$ cat config.mk
export PLATFORM = ihp-sg13g2
export DESIGN_NAME = divide_controller
export DESIGN_NICKNAME = d
export VERILOG_FILES = /design/src/rtl/divide_controller.sv
export SDC_FILE = /design/constraint.sdc
export NUM_CORES = 1
export LEC_CHECK = 0
export ABC_AREA = 1
export BUFFER_PORTS_ARGS = -buffer_cell sg13g2_buf_4
export CAP_MARGIN = 20
export CORE_ASPECT_RATIO = 2
export CORE_MARGIN = 20
export CORE_UTILIZATION = 43
export DETAILED_ROUTE_END_ITERATION = 12
export PLACE_DENSITY_LB_ADDON = 0.25
export SLEW_MARGIN = 30
export SYNTH_ARGS = -nofsm -noshare
export SYNTH_HDL_FRONTEND = slang
export SYNTH_SLANG_ARGS = --single-unit
export TNS_END_PERCENT = 20
$ cat constraint.sdc
create_clock -name clock -period 7.96 [get_ports clock]
set_input_delay 0.796 -clock clock [delete_from_list [all_inputs] [get_ports clock]]
set_output_delay 0.796 -clock clock [all_outputs]
set_load 0.01 [all_outputs]
$ cat src/rtl/divide_controller.sv
// Radix-2 restoring divide sequencer for MIPS DIV/DIVU (LO=quotient, HI=remainder).
// Ports: clock/reset, start_* request, flush, busy, result_* handshake, quotient, remainder.
module divide_controller #(
  parameter int DATA_WIDTH = 32
) (
  input  logic                  clock,
  input  logic                  reset,
  input  logic                  start_valid,
  output logic                  start_ready,
  input  logic                  start_signed,
  input  logic [DATA_WIDTH-1:0] dividend,
  input  logic [DATA_WIDTH-1:0] divisor,
  input  logic                  flush,
  output logic                  busy,
  output logic                  result_valid,
  input  logic                  result_ready,
  output logic [DATA_WIDTH-1:0] quotient,
  output logic [DATA_WIDTH-1:0] remainder
);

  localparam int DW = DATA_WIDTH;
  localparam int CW = $clog2(DW) + 1;

  typedef enum logic [1:0] {
    IDLE = 2'd0,
    BUSY = 2'd1,
    DONE = 2'd2
  } state_t;

  state_t          r_state;
  state_t          w_next;
  logic [CW-1:0]   r_cnt;
  logic [DW-1:0]   r_rem;
  logic [DW-1:0]   r_quo;
  logic [DW-1:0]   r_dvsr;
  logic            r_signed;
  logic            r_sa;
  logic            r_sb;
  logic            r_dz;
  logic [DW-1:0]   r_q_out;
  logic [DW-1:0]   r_r_out;

  logic            w_acc;
  logic            w_last;
  logic            w_a_neg;
  logic            w_b_neg;
  logic [DW-1:0]   w_a_mag;
  logic [DW-1:0]   w_b_mag;
  logic [DW:0]     w_sh;
  logic            w_ge;
  logic [DW-1:0]   w_diff;
  logic [DW-1:0]   w_q_fix;
  logic [DW-1:0]   w_r_fix;

  // reset gates ready so every output reads 0 while reset is held
  assign start_ready = reset & ~flush &
                       ((r_state == IDLE) |
                        ((r_state == DONE) & result_ready));
  assign w_acc        = start_valid & start_ready;
  assign busy         = (r_state != IDLE);
  assign result_valid = (r_state == DONE);
  assign quotient     = r_q_out;
  assign remainder    = r_r_out;

  assign w_a_neg = start_signed & dividend[DW-1];
  assign w_b_neg = start_signed & divisor[DW-1];
  assign w_a_mag = w_a_neg ? (~dividend + 1'b1) : dividend;
  assign w_b_mag = w_b_neg ? (~divisor + 1'b1) : divisor;

  // the shifted partial remainder needs one extra bit before the trial subtract
  assign w_sh   = {r_rem, r_quo[DW-1]};
  assign w_ge   = (w_sh >= {1'b0, r_dvsr});
  assign w_diff = w_sh[DW-1:0] - r_dvsr;
  assign w_last = (r_cnt == CW'(DW));

  // divisor 0 leaves rem = |dividend|, so the dividend-sign fix restores the raw operand
  assign w_q_fix = r_dz ? {DW{1'b1}} :
                   ((r_signed & (r_sa ^ r_sb)) ? (~r_quo + 1'b1) : r_quo);
  assign w_r_fix = (r_signed & r_sa) ? (~r_rem + 1'b1) : r_rem;

  always_comb begin
    w_next = r_state;
    unique case (r_state)
      IDLE: if (w_acc) w_next = BUSY;
      BUSY: if (w_last) w_next = DONE;
      DONE: begin
        if (result_ready) w_next = w_acc ? BUSY : IDLE;
      end
      default: w_next = IDLE;
    endcase
    if (flush) w_next = IDLE;
  end

  always_ff @(posedge clock or negedge reset) begin
    if (!reset) r_state <= IDLE;
    else        r_state <= w_next;
  end

  always_ff @(posedge clock or negedge reset) begin
    if (!reset) begin
      r_cnt    <= '0;
      r_rem    <= '0;
      r_quo    <= '0;
      r_dvsr   <= '0;
      r_signed <= 1'b0;
      r_sa     <= 1'b0;
      r_sb     <= 1'b0;
      r_dz     <= 1'b0;
      r_q_out  <= '0;
      r_r_out  <= '0;
    end else if (w_acc) begin
      r_cnt    <= '0;
      r_rem    <= '0;
      r_quo    <= w_a_mag;
      r_dvsr   <= w_b_mag;
      r_signed <= start_signed;
      r_sa     <= w_a_neg;
      r_sb     <= w_b_neg;
      r_dz     <= (divisor == '0);
    end else if ((r_state == BUSY) && !flush) begin
      if (w_last) begin
        r_q_out <= w_q_fix;
        r_r_out <= w_r_fix;
      end else begin
        r_cnt <= r_cnt + 1'b1;
        r_rem <= w_ge ? w_diff : w_sh[DW-1:0];
        r_quo <= {r_quo[DW-2:0], w_ge};
      end
    end
  end

endmodule

==> results of run 1 <==
==> worst reg2reg max path, delay by kind of cell, from the launching register on <==
family                 cells  stage delay, ns
and+or+nand+nor           30            2.48
AOI/OAI and AO/OA          4            0.44
buffers and inverters      2            0.38
DFF                        1            0.21
==> worst max-delay path by stage <==
| stage | start | endpoint | slack [ns] | depth (start not counted) |
|---|---|---|---|---|
| 2_1_floorplan | dividend[0] | r_quo[31]$_DFFE_PN0P_ | 4.64 | 31 |
| 3_3_place_gp | dividend[0] | r_quo[31]$_DFFE_PN0P_ | 4.10 | 32 |
| 3_5_place_dp | dividend[0] | r_quo[31]$_DFFE_PN0P_ | 4.01 | 32 |
| 4_1_cts | r_rem[0]$_DFFE_PN0P_ | r_rem[30]$_DFFE_PN0P_ | 4.31 | 36 |
| 5_1_grt | r_quo[31]$_DFFE_PN0P_ | r_rem[30]$_DFFE_PN0P_ | 3.92 | 36 |
| 6_report | r_quo[31]$_DFFE_PN0P_ | r_rem[30]$_DFFE_PN0P_ | 4.30 | 36 |
==> cells by family after synthesis <==
family,after synthesis,share of synthesized area
xor+xnor,117,0.0878
compound gates,305,0.152
flops,172,0.436
buf+inv,243,0.0785
simple gates,583,0.246
==> per-stage QoR <==
step	hold WS [ns]	worst slack (ns)	cells
2_1_floorplan	0.263	4.64	1420
3_3_place_gp	0.275	4.10	1589
3_5_place_dp	0.280	4.01	1589
4_1_cts	0.286	4.31	1650
5_1_grt	0.306	3.92	1650
6_report	0.284	4.30	1650
==> area by class of cell <==
cell class / instances / share of cell area
Multi-Input combinational cell: 1005 / 0.395
Clock inverter: 12 / 0.00275
Timing Repair Buffer: 239 / 0.114
Clock buffer: 49 / 0.0934
Inverter: 173 / 0.0401
Sequential cell: 172 / 0.354
==> state kept, by name, indices dropped and copies added, names as in the netlist <==
name,count
r_state,2
r_dvsr,32
r_cnt,6
quotient,32
r_sa,1
r_rem,32
r_signed,1
r_quo,32
r_sb,1
remainder,32
r_dz,1
==> layer usage <==
metal | track usage | part of all wire | vias to the layer above
Metal1 | - | - | 5194
Metal2 | 0.242 | 0.59 | 4208
Metal4 | 0.00218 | 0.033 | 0
Metal3 | 0.114 | 0.38 | 179
Metal5 | 0 | 0 | -
==> Yosys cell counts, types with 2 or more instances <==
cell type / number
a21o_1: 9
a21oi_1: 163
a221oi_1: 2
a22oi_1: 71
and2_1: 3
buf_1: 60
buf_2: 3
buf_4: 7
dfrbpq_1: 172
inv_1: 166
inv_2: 7
nand2_1: 180
nand2_2: 4
nand2b_1: 21
nand2b_2: 2
nand3_1: 57
nand3b_1: 21
nand4_1: 2
nor2_1: 235
nor2_2: 12
nor2b_1: 9
nor3_1: 19
nor3_2: 12
o21ai_1: 59
or2_1: 4
xnor2_1: 98
xor2_1: 19
==> power breakdown <==
group          internal [µW]  switching, µW
Clock                    895            335
Sequential              1370            136
Combinational            338            465
==> metrics.md, run 1 <==
| Metric | Value |
|---|---|
| Cell type of the slowest stage on the worst timing path | `nor2_1` |
| Number of buffers on the longest clock path | `3` |
| Global-route congestion overflow total | `0` |
| Worst reg2reg path endpoint | `r_rem[30]$_DFFE_PN0P_` |
| Syn nets | `1490` |
| Cell at the root of the clock tree | `buf_16` |
| Final HPWL from detailed placement | `33.0 mm` |
| Count of unresolved DRC violations after routing | `0` |
| Maximum capacitance violations | `0` |
| Power density normalized to cell area | `149 nW/µm²` |
| Class of the tightest hold or removal check | `reg -> reg` |
| Number of hold-slack violations in the final timing report | `0` |
| Count of TritonRoute iterations in the first routing pass | `4` |
| Final period util | `0.459` |
| Flop and latch count out of synthesis | `172` |
| CP max stage delay | `between 0.3 and 0.4 ns` |
| Slew at the pin with the worst max-slew slack | `0.408 ns` |
| Syn avg cell area | `13.6 µm²` |
| Unrepaired setup endpoints after global routing | `no` |
| Storage element area | `8430 µm²` |
| Setup crit start kind | `flip-flop` |
| WP data arrival | `approximately 3.8 ns` |
| Count of unique library cells instantiated by Yosys | `30` |
| Final #Nets | `1710` |
| Floorplan Core Area | `44200 µm²` |
| FILL cells | `2545` |
| Ratio of routed vias to standard cells | `5.81` |
| Wire length reported by the detailed router | `just over 40 mm` |
| Number of violations reported at the end of detailed-routing iteration 0 | `510` |
| CTS tree | `built` |
| Failing checks | `fanout limit` |
| Synth-to-layout area growth | `23.0%` |
| Buffers & Inverters on Critical Path | `2` |
| Crit-path most repeated cell | `nand2_1` |
| Setup crit end kind | `flip-flop` |
| Last weighted congestion value of the routability-driven placer | `0.535` |
| Total number of vias | `9581` |
| Pleak | `1.42 µW` |
| Ratio of cells with drive above 1 in the final layout | `0.136` |
| Number of clock sinks seen by CTS | `172` |
| Number of antenna cells inserted | `0` |
| Endpoint with the worst hold slack | `r_cnt[5]$_DFFE_PN0P_` |
| IO Count | `around 140` |
| Height of the chip | `340 µm` |
| Share of the core filled with cells | `0.539` |
| Routed len/inst | `24.8 µm` |
| Worst hold path stage count | `1` |
| WL Metal2 | `24.0 mm` |
| Area of the die | `64600 µm²` |
| Horizontal extent of the die | `between 150 and 200 µm` |
| Setup Fix Bufs, Post-CTS | `0` |
| Post-CTS clock slew at the launch and capture registers of the worst setup and hold paths | `0.02 ns` |
| Relative slew slack | `0.837` |
| Footprint of the multi-input gates | `9400 µm²` |
| Number of max-slew violations in the final report | `0` |
| Worst reg-to-reg path cell count | `36` |
| All-layer global routing usage | `0.0860` |
| Max-fanout violation count | `1` |
| Maximum VDD drop | `between 2 and 2.5 mV` |
| Tap cells | `0` |
| Global-route wire length before repair | `64.2 mm` |
| Number of warnings printed during yosys synthesis | `1` |
| Number of antenna-violating nets in the routed design | `0` |
| Setup violation total in the final timing report | `0` |
| Mapped cell area | `a little under 20000 µm²` |
| Number of buffers inserted during clock tree synthesis | `49` |
| Port Buf Inserts | `136` |
| Ys flop type | `dfrbpq_1` |
| Total of hold buffers inserted after clock tree synthesis | `0` |
| Commonest cells after routing, fill and taps aside | `nor2_1, nand2_1, inv_1` |
| Final std cell area, no fill | `23800 µm²` |
| Number of global-route vias before repair | `about 9500` |
| Maximum number of pins on one net before global-route repair | `17` |
| Required time at the worst-slack endpoint | `8.12 ns` |
| Most frequent standard cell in the layout excluding fill and tap cells | `nor2_1` |
| Setup skew after layout | `roughly 0.0054 ns` |
| Resize count post-CTS | `0` |
| Placed standard-cell area | `about 22000 µm²` |
| Gate count after technology mapping | `1420` |
| Initial antenna violation count | `0` |
| Effective utilization at floorplan | `0.438` |
| Setup Crit Path Kind | `reg -> reg` |
| Setup slack, reg-to-reg | `4.30 ns` |
| Clock insertion delay at the later pin of the skew report | `approximately 0.29 ns` |
| Highest attainable clock frequency | `273 MHz` |
| Total Neg Setup Slack | `0 ns` |
| Part of the Yosys area used for sequential elements | `0.436` |
| Maximum fanout encountered on the critical timing path | `8` |
| Detail Route Metal4 WL | `1.36 mm` |
| Largest area contributor in the netlist | `dfrbpq_1` |
| Startpoint of the tightest hold check path | `r_cnt[5]$_DFFE_PN0P_` |
| Crit path max-delay family | `simple AND/OR/NAND/NOR gates` |
| Run status | `complete, but fails checks` |
| Number of rows created at floorplan | `78` |
| Length of routed Metal3 wiring | `15.5 mm` |
| Synth top area share | `0.436` |
| Cell types with the largest area share after synthesis | `dfrbpq_1, nor2_1, a21oi_1, xnor2_1, nand2_1` |
| FF-to-FF Start | `r_quo[31]$_DFFE_PN0P_` |
| Time the final worst path needs with I/O delays and setup | `about 3.7 ns` |
| Post-layout power | `3540 µW` |
| Max H-tree Level | `5` |
Power figures use the tool's default switching activity.
==> inputs of run 2 (changes only) <==
--- a/config.mk
+++ b/config.mk
@@ -5,7 +5,7 @@
 export SDC_FILE = /design/constraint.sdc
 export NUM_CORES = 1
 export LEC_CHECK = 0
-export ABC_AREA = 1
+export ABC_AREA = 0
 export BUFFER_PORTS_ARGS = -buffer_cell sg13g2_buf_4
 export CAP_MARGIN = 20
 export CORE_ASPECT_RATIO = 2
==> constraint.sdc (replaced) <==
create_clock -name clock -period 3.4 [get_ports clock]
set_input_delay 0.34 -clock clock [delete_from_list [all_inputs] [get_ports clock]]
set_output_delay 0.34 -clock clock [all_outputs]
set_load 0.01 [all_outputs]
==> run 2 against run 1 <==
The flow still finishes with violations (fanout limit). Area after synthesis up 5.2%. Wire length is 9.8% higher. Utilization is 1.4 points lower. Combinational power rose to 2.8 times the previous value. Non-clock buffer count grew 9. Clock skew grew 0.00054 ns. Cell count decreased by 3.1%. Global-route usage up 0.41 points. Sequential share of layout area is 0.84 points lower. Flip-flop and latch count unchanged. Highest routed layer unchanged. Clock-buffer cell count is the same.
==> metrics.md, run 2 <==
| Metric | Value |
|---|---|
| Run status | `complete, but fails checks` |
| Failing checks | `fanout limit` |
| Cell types with the largest area share after synthesis | `dfrbpq_1, xnor2_1, o21ai_1, nand2_1, buf_1` |
| WP data arrival | `2.98 ns (-0.84 ns)` |
| Most frequent standard cell in the layout excluding fill and tap cells | `o21ai_1` |
| Internal power component | `6260 µW (+140%)` |
| Cell at the root of the clock tree | `buf_16` |
| Pleak | `1.54 µW (+8.5%)` |
| Combinational share of power | `0.261 (+0.034)` |
| Global-route wire length before repair | `69.4 mm (+8.1%)` |
| Syn nets | `1487 (-0.20%)` |
| Total Neg Setup Slack | `0 ns (unchanged)` |
| Number of rows created at floorplan | `80 (+2.6%)` |
| Class of the tightest hold or removal check | `in -> reg` |
| Commonest cells after routing, fill and taps aside | `o21ai_1, dfrbpq_1, nand2_1` |
| Setup Fix Bufs, Post-CTS | `0 (unchanged)` |
| Number of buffers on the longest clock path | `3 (unchanged)` |
| Number of clock sinks seen by CTS | `172 (unchanged)` |
| Final HPWL from detailed placement | `36.2 mm (+9.5%)` |
| Part of the Yosys area used for sequential elements | `0.414 (-0.0214)` |
| Gate count after technology mapping | `1417 (-0.21%)` |
| Share of the core filled with cells | `0.525 (-0.0142)` |
| Flop and latch count out of synthesis | `172 (unchanged)` |
| Highest attainable clock frequency | `354 MHz (+30%)` |
| Switching power as a share of total power | `0.280 (+0.0154)` |
| Slew at the pin with the worst max-slew slack | `0.494 ns (+0.0859 ns)` |
| Setup crit start kind | `flip-flop` |
| Routed len/inst | `28.1 µm (+13%)` |
| Ratio of routed vias to standard cells | `6.35 (+9.4%)` |
| CTS tree | `built` |
| IO Count | `137 (unchanged)` |
| Post-CTS clock slew at the launch and capture registers of the worst setup and hold paths | `0.02 ns (about the same)` |
| Last weighted congestion value of the routability-driven placer | `0.541 (+1.1%)` |
| Number of warnings printed during yosys synthesis | `1 (unchanged)` |
| Dpl ws | `0.508 ns (-3.50 ns)` |
| Time the final worst path needs with I/O delays and setup | `2.82 ns (-0.834 ns)` |
| Horizontal extent of the die | `194 µm (+2.0%)` |
| Ordered cell list for the critical path | `nand2b_1 > nand3_1 > nand4_1 > nand3_1 > and3_1 > o21ai_1 > a221oi_1 > a22oi_1 > a221oi_1 > or2_1 > buf_1 > nor2_1 > xnor2_1 > o21ai_1` |
| Power density normalized to cell area | `357 nW/µm² (+140%)` |
| Number of antenna-violating nets in the routed design | `0 (unchanged)` |
| Final period util | `0.831 (+0.371)` |
| Mapped cell area | `20300 µm² (+5.2%)` |
| Ratio of cells with drive above 1 in the final layout | `0.123 (-0.0126)` |
| Synth top area share | `0.414 (-0.0214)` |
| Most common cell in the synthesized netlist | `o21ai_1` |
| Height of the chip | `348 µm (+2.3%)` |
| Number of max-slew violations in the final report | `0 (unchanged)` |
| Required time at the worst-slack endpoint | `3.56 ns (-4.56 ns)` |
| Final #Nets | `1659 (-3.0%)` |
| Total of hold buffers inserted after clock tree synthesis | `0 (unchanged)` |
| Number of violations reported at the end of detailed-routing iteration 0 | `627 (+23%)` |
| Max-fanout violation count | `1 (unchanged)` |
| Max H-tree Level | `5 (unchanged)` |
| Clock insertion delay at the later pin of the skew report | `0.29 ns (about the same)` |
| Synth-to-layout area growth | `19.8%` |
| Setup crit end kind | `flip-flop` |
| Global-route congestion overflow total | `0 (unchanged)` |
| Count of TritonRoute iterations in the first routing pass | `5 (+1)` |
| Maximum number of pins on one net before global-route repair | `17 (unchanged)` |
| Maximum capacitance violations | `0 (unchanged)` |
| Number of buffers inserted during clock tree synthesis | `49 (unchanged)` |
| Syn avg cell area | `14.4 µm² (+5.4%)` |
| Setup skew after layout | `0.00593 ns (+0.000540 ns)` |
| Sequential share of power | `0.406 (-0.019)` |
| Net switching power of the design | `2430 µW (+160%)` |
| Cell type of the slowest stage on the worst timing path | `a221oi_1` |
| Port Buf Inserts | `136 (unchanged)` |
| Number of global-route vias before repair | `9830 (+3.3%)` |
| Maximum VDD drop | `10.7 mV (+340%)` |
| Wire length reported by the detailed router | `45.0 mm (+9.8%)` |
| Tap cells | `0 (unchanged)` |
| Final worst setup slack | `0.576 ns (-3.73 ns)` |
| Ys flop type | `dfrbpq_1` |
| All-layer global routing usage | `0.0901 (+0.00412)` |
| Maximum fanout encountered on the critical timing path | `8 (unchanged)` |
| Largest area contributor in the netlist | `dfrbpq_1` |
| Commonest cells in the netlist | `o21ai_1, dfrbpq_1, nand2_1` |
| Setup Crit Path Kind | `reg -> reg` |
| Total number of vias | `10153 (+6.0%)` |
| Relative slew slack | `0.803 (-0.0343)` |
| Clock Power Share | `0.333 (-0.015)` |
| CP max stage delay | `0.39 ns (+0.03 ns)` |
| Unrepaired setup endpoints after global routing | `no` |
| Initial antenna violation count | `0 (unchanged)` |
| Effective utilization at floorplan | `0.438 (about the same)` |
| Count of unresolved DRC violations after routing | `0 (unchanged)` |
| Floorplan Core Area | `46400 µm² (+5.2%)` |
| Area of the die | `67400 µm² (+4.3%)` |
| Number of antenna cells inserted | `0 (unchanged)` |
| Count of unique library cells instantiated by Yosys | `35 (+17%)` |
| Setup violation total in the final timing report | `0 (unchanged)` |
| Number of hold-slack violations in the final timing report | `0 (unchanged)` |
| Resize count post-CTS | `0 (unchanged)` |
==> run 2: changes by cell type after synthesis, moves of 21 or more <==
cell	change
nand3_1	-34
nor2_1	-138
nor2b_1	+21
o21ai_1	+140
inv_1	-74
a21oi_1	-86
buf_1	+52
nand2b_1	+31
nand2_1	-27
xnor2_1	+27
xor2_1	+34
==> run 2: worst max-delay path: cells and delay by family, from the launching register on <==
| family | cells | cell delay, ns |
|---|---|---|
| and+or+nand+nor | 7 | 1.06 |
| buffers and inverters | 1 | 0.21 |
| AOI/OAI and AO/OA | 5 | 1.08 |
| xor gates and xnor gates | 1 | 0.11 |
| DFF | 1 | 0.24 |
==> run 2: final timing paths <==
path | from | end | slack [ns] | cells after the start
setup / recovery | r_quo[31]$_DFFE_PN0P_ | r_rem[0]$_DFFE_PN0P_ | 0.58 | 14
hold / removal | flush | r_state[1]$_DFFE_PN0P_ | 0.18 | 2
setup reg to reg | r_quo[31]$_DFFE_PN0P_ | r_rem[0]$_DFFE_PN0P_ | 0.58 | 14
hold reg to reg | remainder[25]$_DFFE_PN0P_ | remainder[25]$_DFFE_PN0P_ | 0.28 | 2
max in group asynchronous | reset | remainder[29]$_DFFE_PN0P_ | 1.72 | 7
min in group asynchronous | reset | quotient[14]$_DFFE_PN0P_ | 0.49 | 2
==> run 2: cell type report <==
cell class | instances | area [µm²]
Sequential cell | 172 | 8430
Clock buffer | 49 | 2220
Clock inverter | 12 | 65.3
Timing Repair Buffer | 248 | 2790
Multi-Input combinational cell | 1026 | 10400
Fill cell | 2664 | 22100
Inverter | 92 | 501
==> run 2: kinds of logic (layout without fill, tap and decap cells) <==
group / after synthesis / after routing / synth area share
and+or+nand+nor: 484 / 484 / 0.208
xor gates and xnor gates: 178 / 178 / 0.127
AOI/OAI and AO/OA: 362 / 362 / 0.173
muxes: 2 / 2 / 0.00178
DFF: 172 / 172 / 0.414
buffers and inverters: 219 / 401 / 0.0764
==> run 2: metal layers <==
metal / GRT usage / routed length (µm) / share of wire
Metal5: 0 / 0 / 0
Metal4: 0.00276 / 1840 / 0.041
Metal3: 0.119 / 16900 / 0.38
Metal2: 0.251 / 26200 / 0.58
==> run 2: power by group through the flow <==
stage          Sequential (µW)  Clock (µW)  Combinational, µW
2_1_floorplan             3290           0               1980
4_1_cts                   3520        2910               2260
3_5_place_dp              3540           0               2240
6_report                  3530        2890               2270
3_3_place_gp              3530           0               2210
5_1_grt                   3570        3000               2510
==> run 2: through the flow <==
stage	power, µW	hold WS [ns]	cell area [µm²]	std cells
after floorplan	5270	0.270	20300	1417
after global placement	5740	0.275	22100	1538
after detailed placement	5780	0.279	22100	1538
after CTS	8690	0.158	24400	1599
after global routing	9090	0.160	24400	1599
final	8690	0.181	24400	1599
==> inputs of run 3 (changes only) <==
==> constraint.sdc (replaced) <==
create_clock -name clock -period 2.6 [get_ports clock]
set_input_delay 0.26 -clock clock [delete_from_list [all_inputs] [get_ports clock]]
set_output_delay 0.26 -clock clock [all_outputs]
set_load 0.01 [all_outputs]
==> run 3 against run 2 <==
The run still ends with fanout limit unresolved. Clock skew up 0.0017 ns. Combinational power rose by 44%. Highest routed layer is now Metal5. Wire length increased by 4.5%. Global-route usage is 0.37 points higher. Utilization increased by 0.97 points. Worst setup slack got worse by 0.47 ns.
==> metrics.md, run 3 (synthesized netlist as in run 2, its figures left out) <==
| Metric | Value |
|---|---|
| Height of the chip | `348 µm (unchanged)` |
| Number of buffers on the longest clock path | `3 (unchanged)` |
| Count of TritonRoute iterations in the first routing pass | `5 (unchanged)` |
| Setup skew after layout | `0.00765 ns (+0.00172 ns)` |
| Final std cell area, no fill | `24800 µm² (+1.9%)` |
| Wire length reported by the detailed router | `47.0 mm (+4.5%)` |
| Maximum fanout encountered on the critical timing path | `4 (-4)` |
| Slew at the pin with the worst max-slew slack | `0.525 ns (+0.0311 ns)` |
| Time the final worst path needs with I/O delays and setup | `2.49 ns (-0.333 ns)` |
| Number of clock sinks seen by CTS | `172 (unchanged)` |
| Last weighted congestion value of the routability-driven placer | `0.536 (-0.89%)` |
| Effective utilization at floorplan | `0.438 (unchanged)` |
| Setup slack, reg-to-reg | `0.11 ns (-0.47 ns)` |
| Post-CTS clock slew at the launch and capture registers of the worst setup and hold paths | `0.02 ns (about the same)` |
| All-layer global routing usage | `0.0937 (+0.00366)` |
| Class of the tightest hold or removal check | `in -> reg` |
| Final period util | `0.958 (+0.127)` |
| Number of buffers inserted during clock tree synthesis | `49 (unchanged)` |
| Number of antenna-violating nets in the routed design | `0 (unchanged)` |
| Placed standard-cell area | `22500 µm² (+2.0%)` |
| Port Buf Inserts | `136 (unchanged)` |
| Failing checks | `fanout limit` |
| Setup violation total in the final timing report | `0 (unchanged)` |
| FILL cells | `2640 (-0.90%)` |
| Relative slew slack | `0.791 (-0.0124)` |
| Number of max-slew violations in the final report | `0 (unchanged)` |
| Setup crit start kind | `flip-flop` |
| Area of the die | `67400 µm² (unchanged)` |
| Placed cell count | `1593 (+3.6%)` |
| Ratio of routed vias to standard cells | `6.33 (-0.38%)` |
| Number of global-route vias before repair | `10032 (+2.1%)` |
| Floorplan Core Area | `46400 µm² (unchanged)` |
| IO Count | `137 (unchanged)` |
| Final HPWL from detailed placement | `38.0 mm (+5.0%)` |
| Maximum VDD drop | `14.9 mV (+38%)` |
| CTS tree | `built` |
| Total number of vias | `10469 (+3.1%)` |
| Most frequent standard cell in the layout excluding fill and tap cells | `o21ai_1` |
| Max-fanout violation count | `1 (unchanged)` |
| Global-route wire length before repair | `71.4 mm (+2.8%)` |
| Ratio of cells with drive above 1 in the final layout | `0.126 (+0.00248)` |
| Cell at the root of the clock tree | `buf_16` |
| Horizontal extent of the die | `194 µm (unchanged)` |
| Final cell count without fillers | `1655 (+3.5%)` |
| Synth-to-layout area growth | `22.0%` |
| Setup Crit Path Kind | `reg -> reg` |
| Number of antenna cells inserted | `0 (unchanged)` |
| Highest attainable clock frequency | `401 MHz (+13%)` |
| Commonest cells after routing, fill and taps aside | `o21ai_1, dfrbpq_1, buf_1` |
| Pleak | `1.52 µW (-1.6%)` |
| Unrepaired setup endpoints after global routing | `yes` |
| Maximum capacitance violations | `0 (unchanged)` |
| WP data arrival | `2.66 ns (-0.32 ns)` |
| Final #Nets | `1715 (+3.4%)` |
| Total of hold buffers inserted after clock tree synthesis | `0 (unchanged)` |
| Number of rows created at floorplan | `80 (unchanged)` |
| Setup crit end kind | `flip-flop` |
| Required time at the worst-slack endpoint | `2.77 ns (-0.79 ns)` |
| Max H-tree Level | `5 (unchanged)` |
| Count of unresolved DRC violations after routing | `0 (unchanged)` |
| Initial antenna violation count | `0 (unchanged)` |
| Power density normalized to cell area | `467 nW/µm² (+31%)` |
| Run status | `complete, but fails checks` |
| Global-route congestion overflow total | `0 (unchanged)` |
| Tap cells | `0 (unchanged)` |
| Clock insertion delay at the later pin of the skew report | `0.29 ns (about the same)` |
| Number of violations reported at the end of detailed-routing iteration 0 | `761 (+21%)` |
| Number of hold-slack violations in the final timing report | `0 (unchanged)` |
| Routed len/inst | `28.4 µm (+0.97%)` |
| Maximum number of pins on one net before global-route repair | `17 (unchanged)` |
## run 3: cell types whose count changed in the layout (fill, tap and decap cells not counted), sizes merged
| cell | delta |
|---|---|
| buf | +56 |
## run 3: worst paths after layout
path | depth (start not counted) | startpoint | to
max in group asynchronous | 6 | reset | remainder[6]$_DFFE_PN0P_
min reg2reg | 2 | remainder[17]$_DFFE_PN0P_ | remainder[17]$_DFFE_PN0P_
max reg2reg | 14 | r_quo[3]$_DFFE_PN0P_ | quotient[31]$_DFFE_PN0P_
min in group asynchronous | 1 | reset | r_quo[13]$_DFFE_PN0P_
min | 2 | flush | r_state[1]$_DFFE_PN0P_
max | 14 | r_quo[3]$_DFFE_PN0P_ | quotient[31]$_DFFE_PN0P_
## run 3: layout make-up
class | instances | area, µm² | share of cell area
inverter | 92 | 501 | 0.0202
clock buffer | 49 | 2220 | 0.0895
timing repair buffer | 304 | 3240 | 0.131
multi-input combinational | 1026 | 10400 | 0.418
clock inverter | 12 | 65.3 | 0.00263
sequential | 172 | 8430 | 0.339
## run 3: metrics by stage
stage	worst slack [ns]	total power (µW)	util	TNS, ns	hold WS (ns)
finish	0.109	11600	0.534	0	0.102
global placement	0.0639	7720	0.485	0	0.275
detailed placement	0.0403	7770	0.485	0	0.278
CTS	0.139	11600	0.534	0	0.0704
global route	-0.0132	12100	0.534	-0.0132	0.0671
floorplan	0.290	6890	-	0	0.270
## run 3: layer usage
layer | vias up | global-route usage | routed length, µm
Metal5 | - | 0 | 17
Metal4 | 2 | 0.00186 | 2640
Metal3 | 346 | 0.121 | 17300
Metal2 | 4769 | 0.266 | 27000
Metal1 | 5352 | - | -
## run 3: repair_timing
item / 4_1_cts / 5_1_grt
gates resized for setup: 0 / 0
endpoints found under the setup margin: 0 / 6
setup buffers: 0 / 1
## run 3: where the power goes
part           switching [µW]  internal, µW
sequential                402          4140
combinational            1830          1430
clock                    1040          2740
total                    3280          8300
## run 3: critical path, stage by stage (launching register included)
cell	delay, ns
dfrbpq_1	0.20
or4_1	0.22
or4_1	0.19
nor4_2	0.14
nand2b_2	0.09
nand3b_1	0.18
nor4_2	0.24
nand4_1	0.15
buf_1	0.14
or3_1	0.15
or4_2	0.22
or3_1	0.15
o21ai_1	0.11
xor2_1	0.13
a22oi_1	0.06
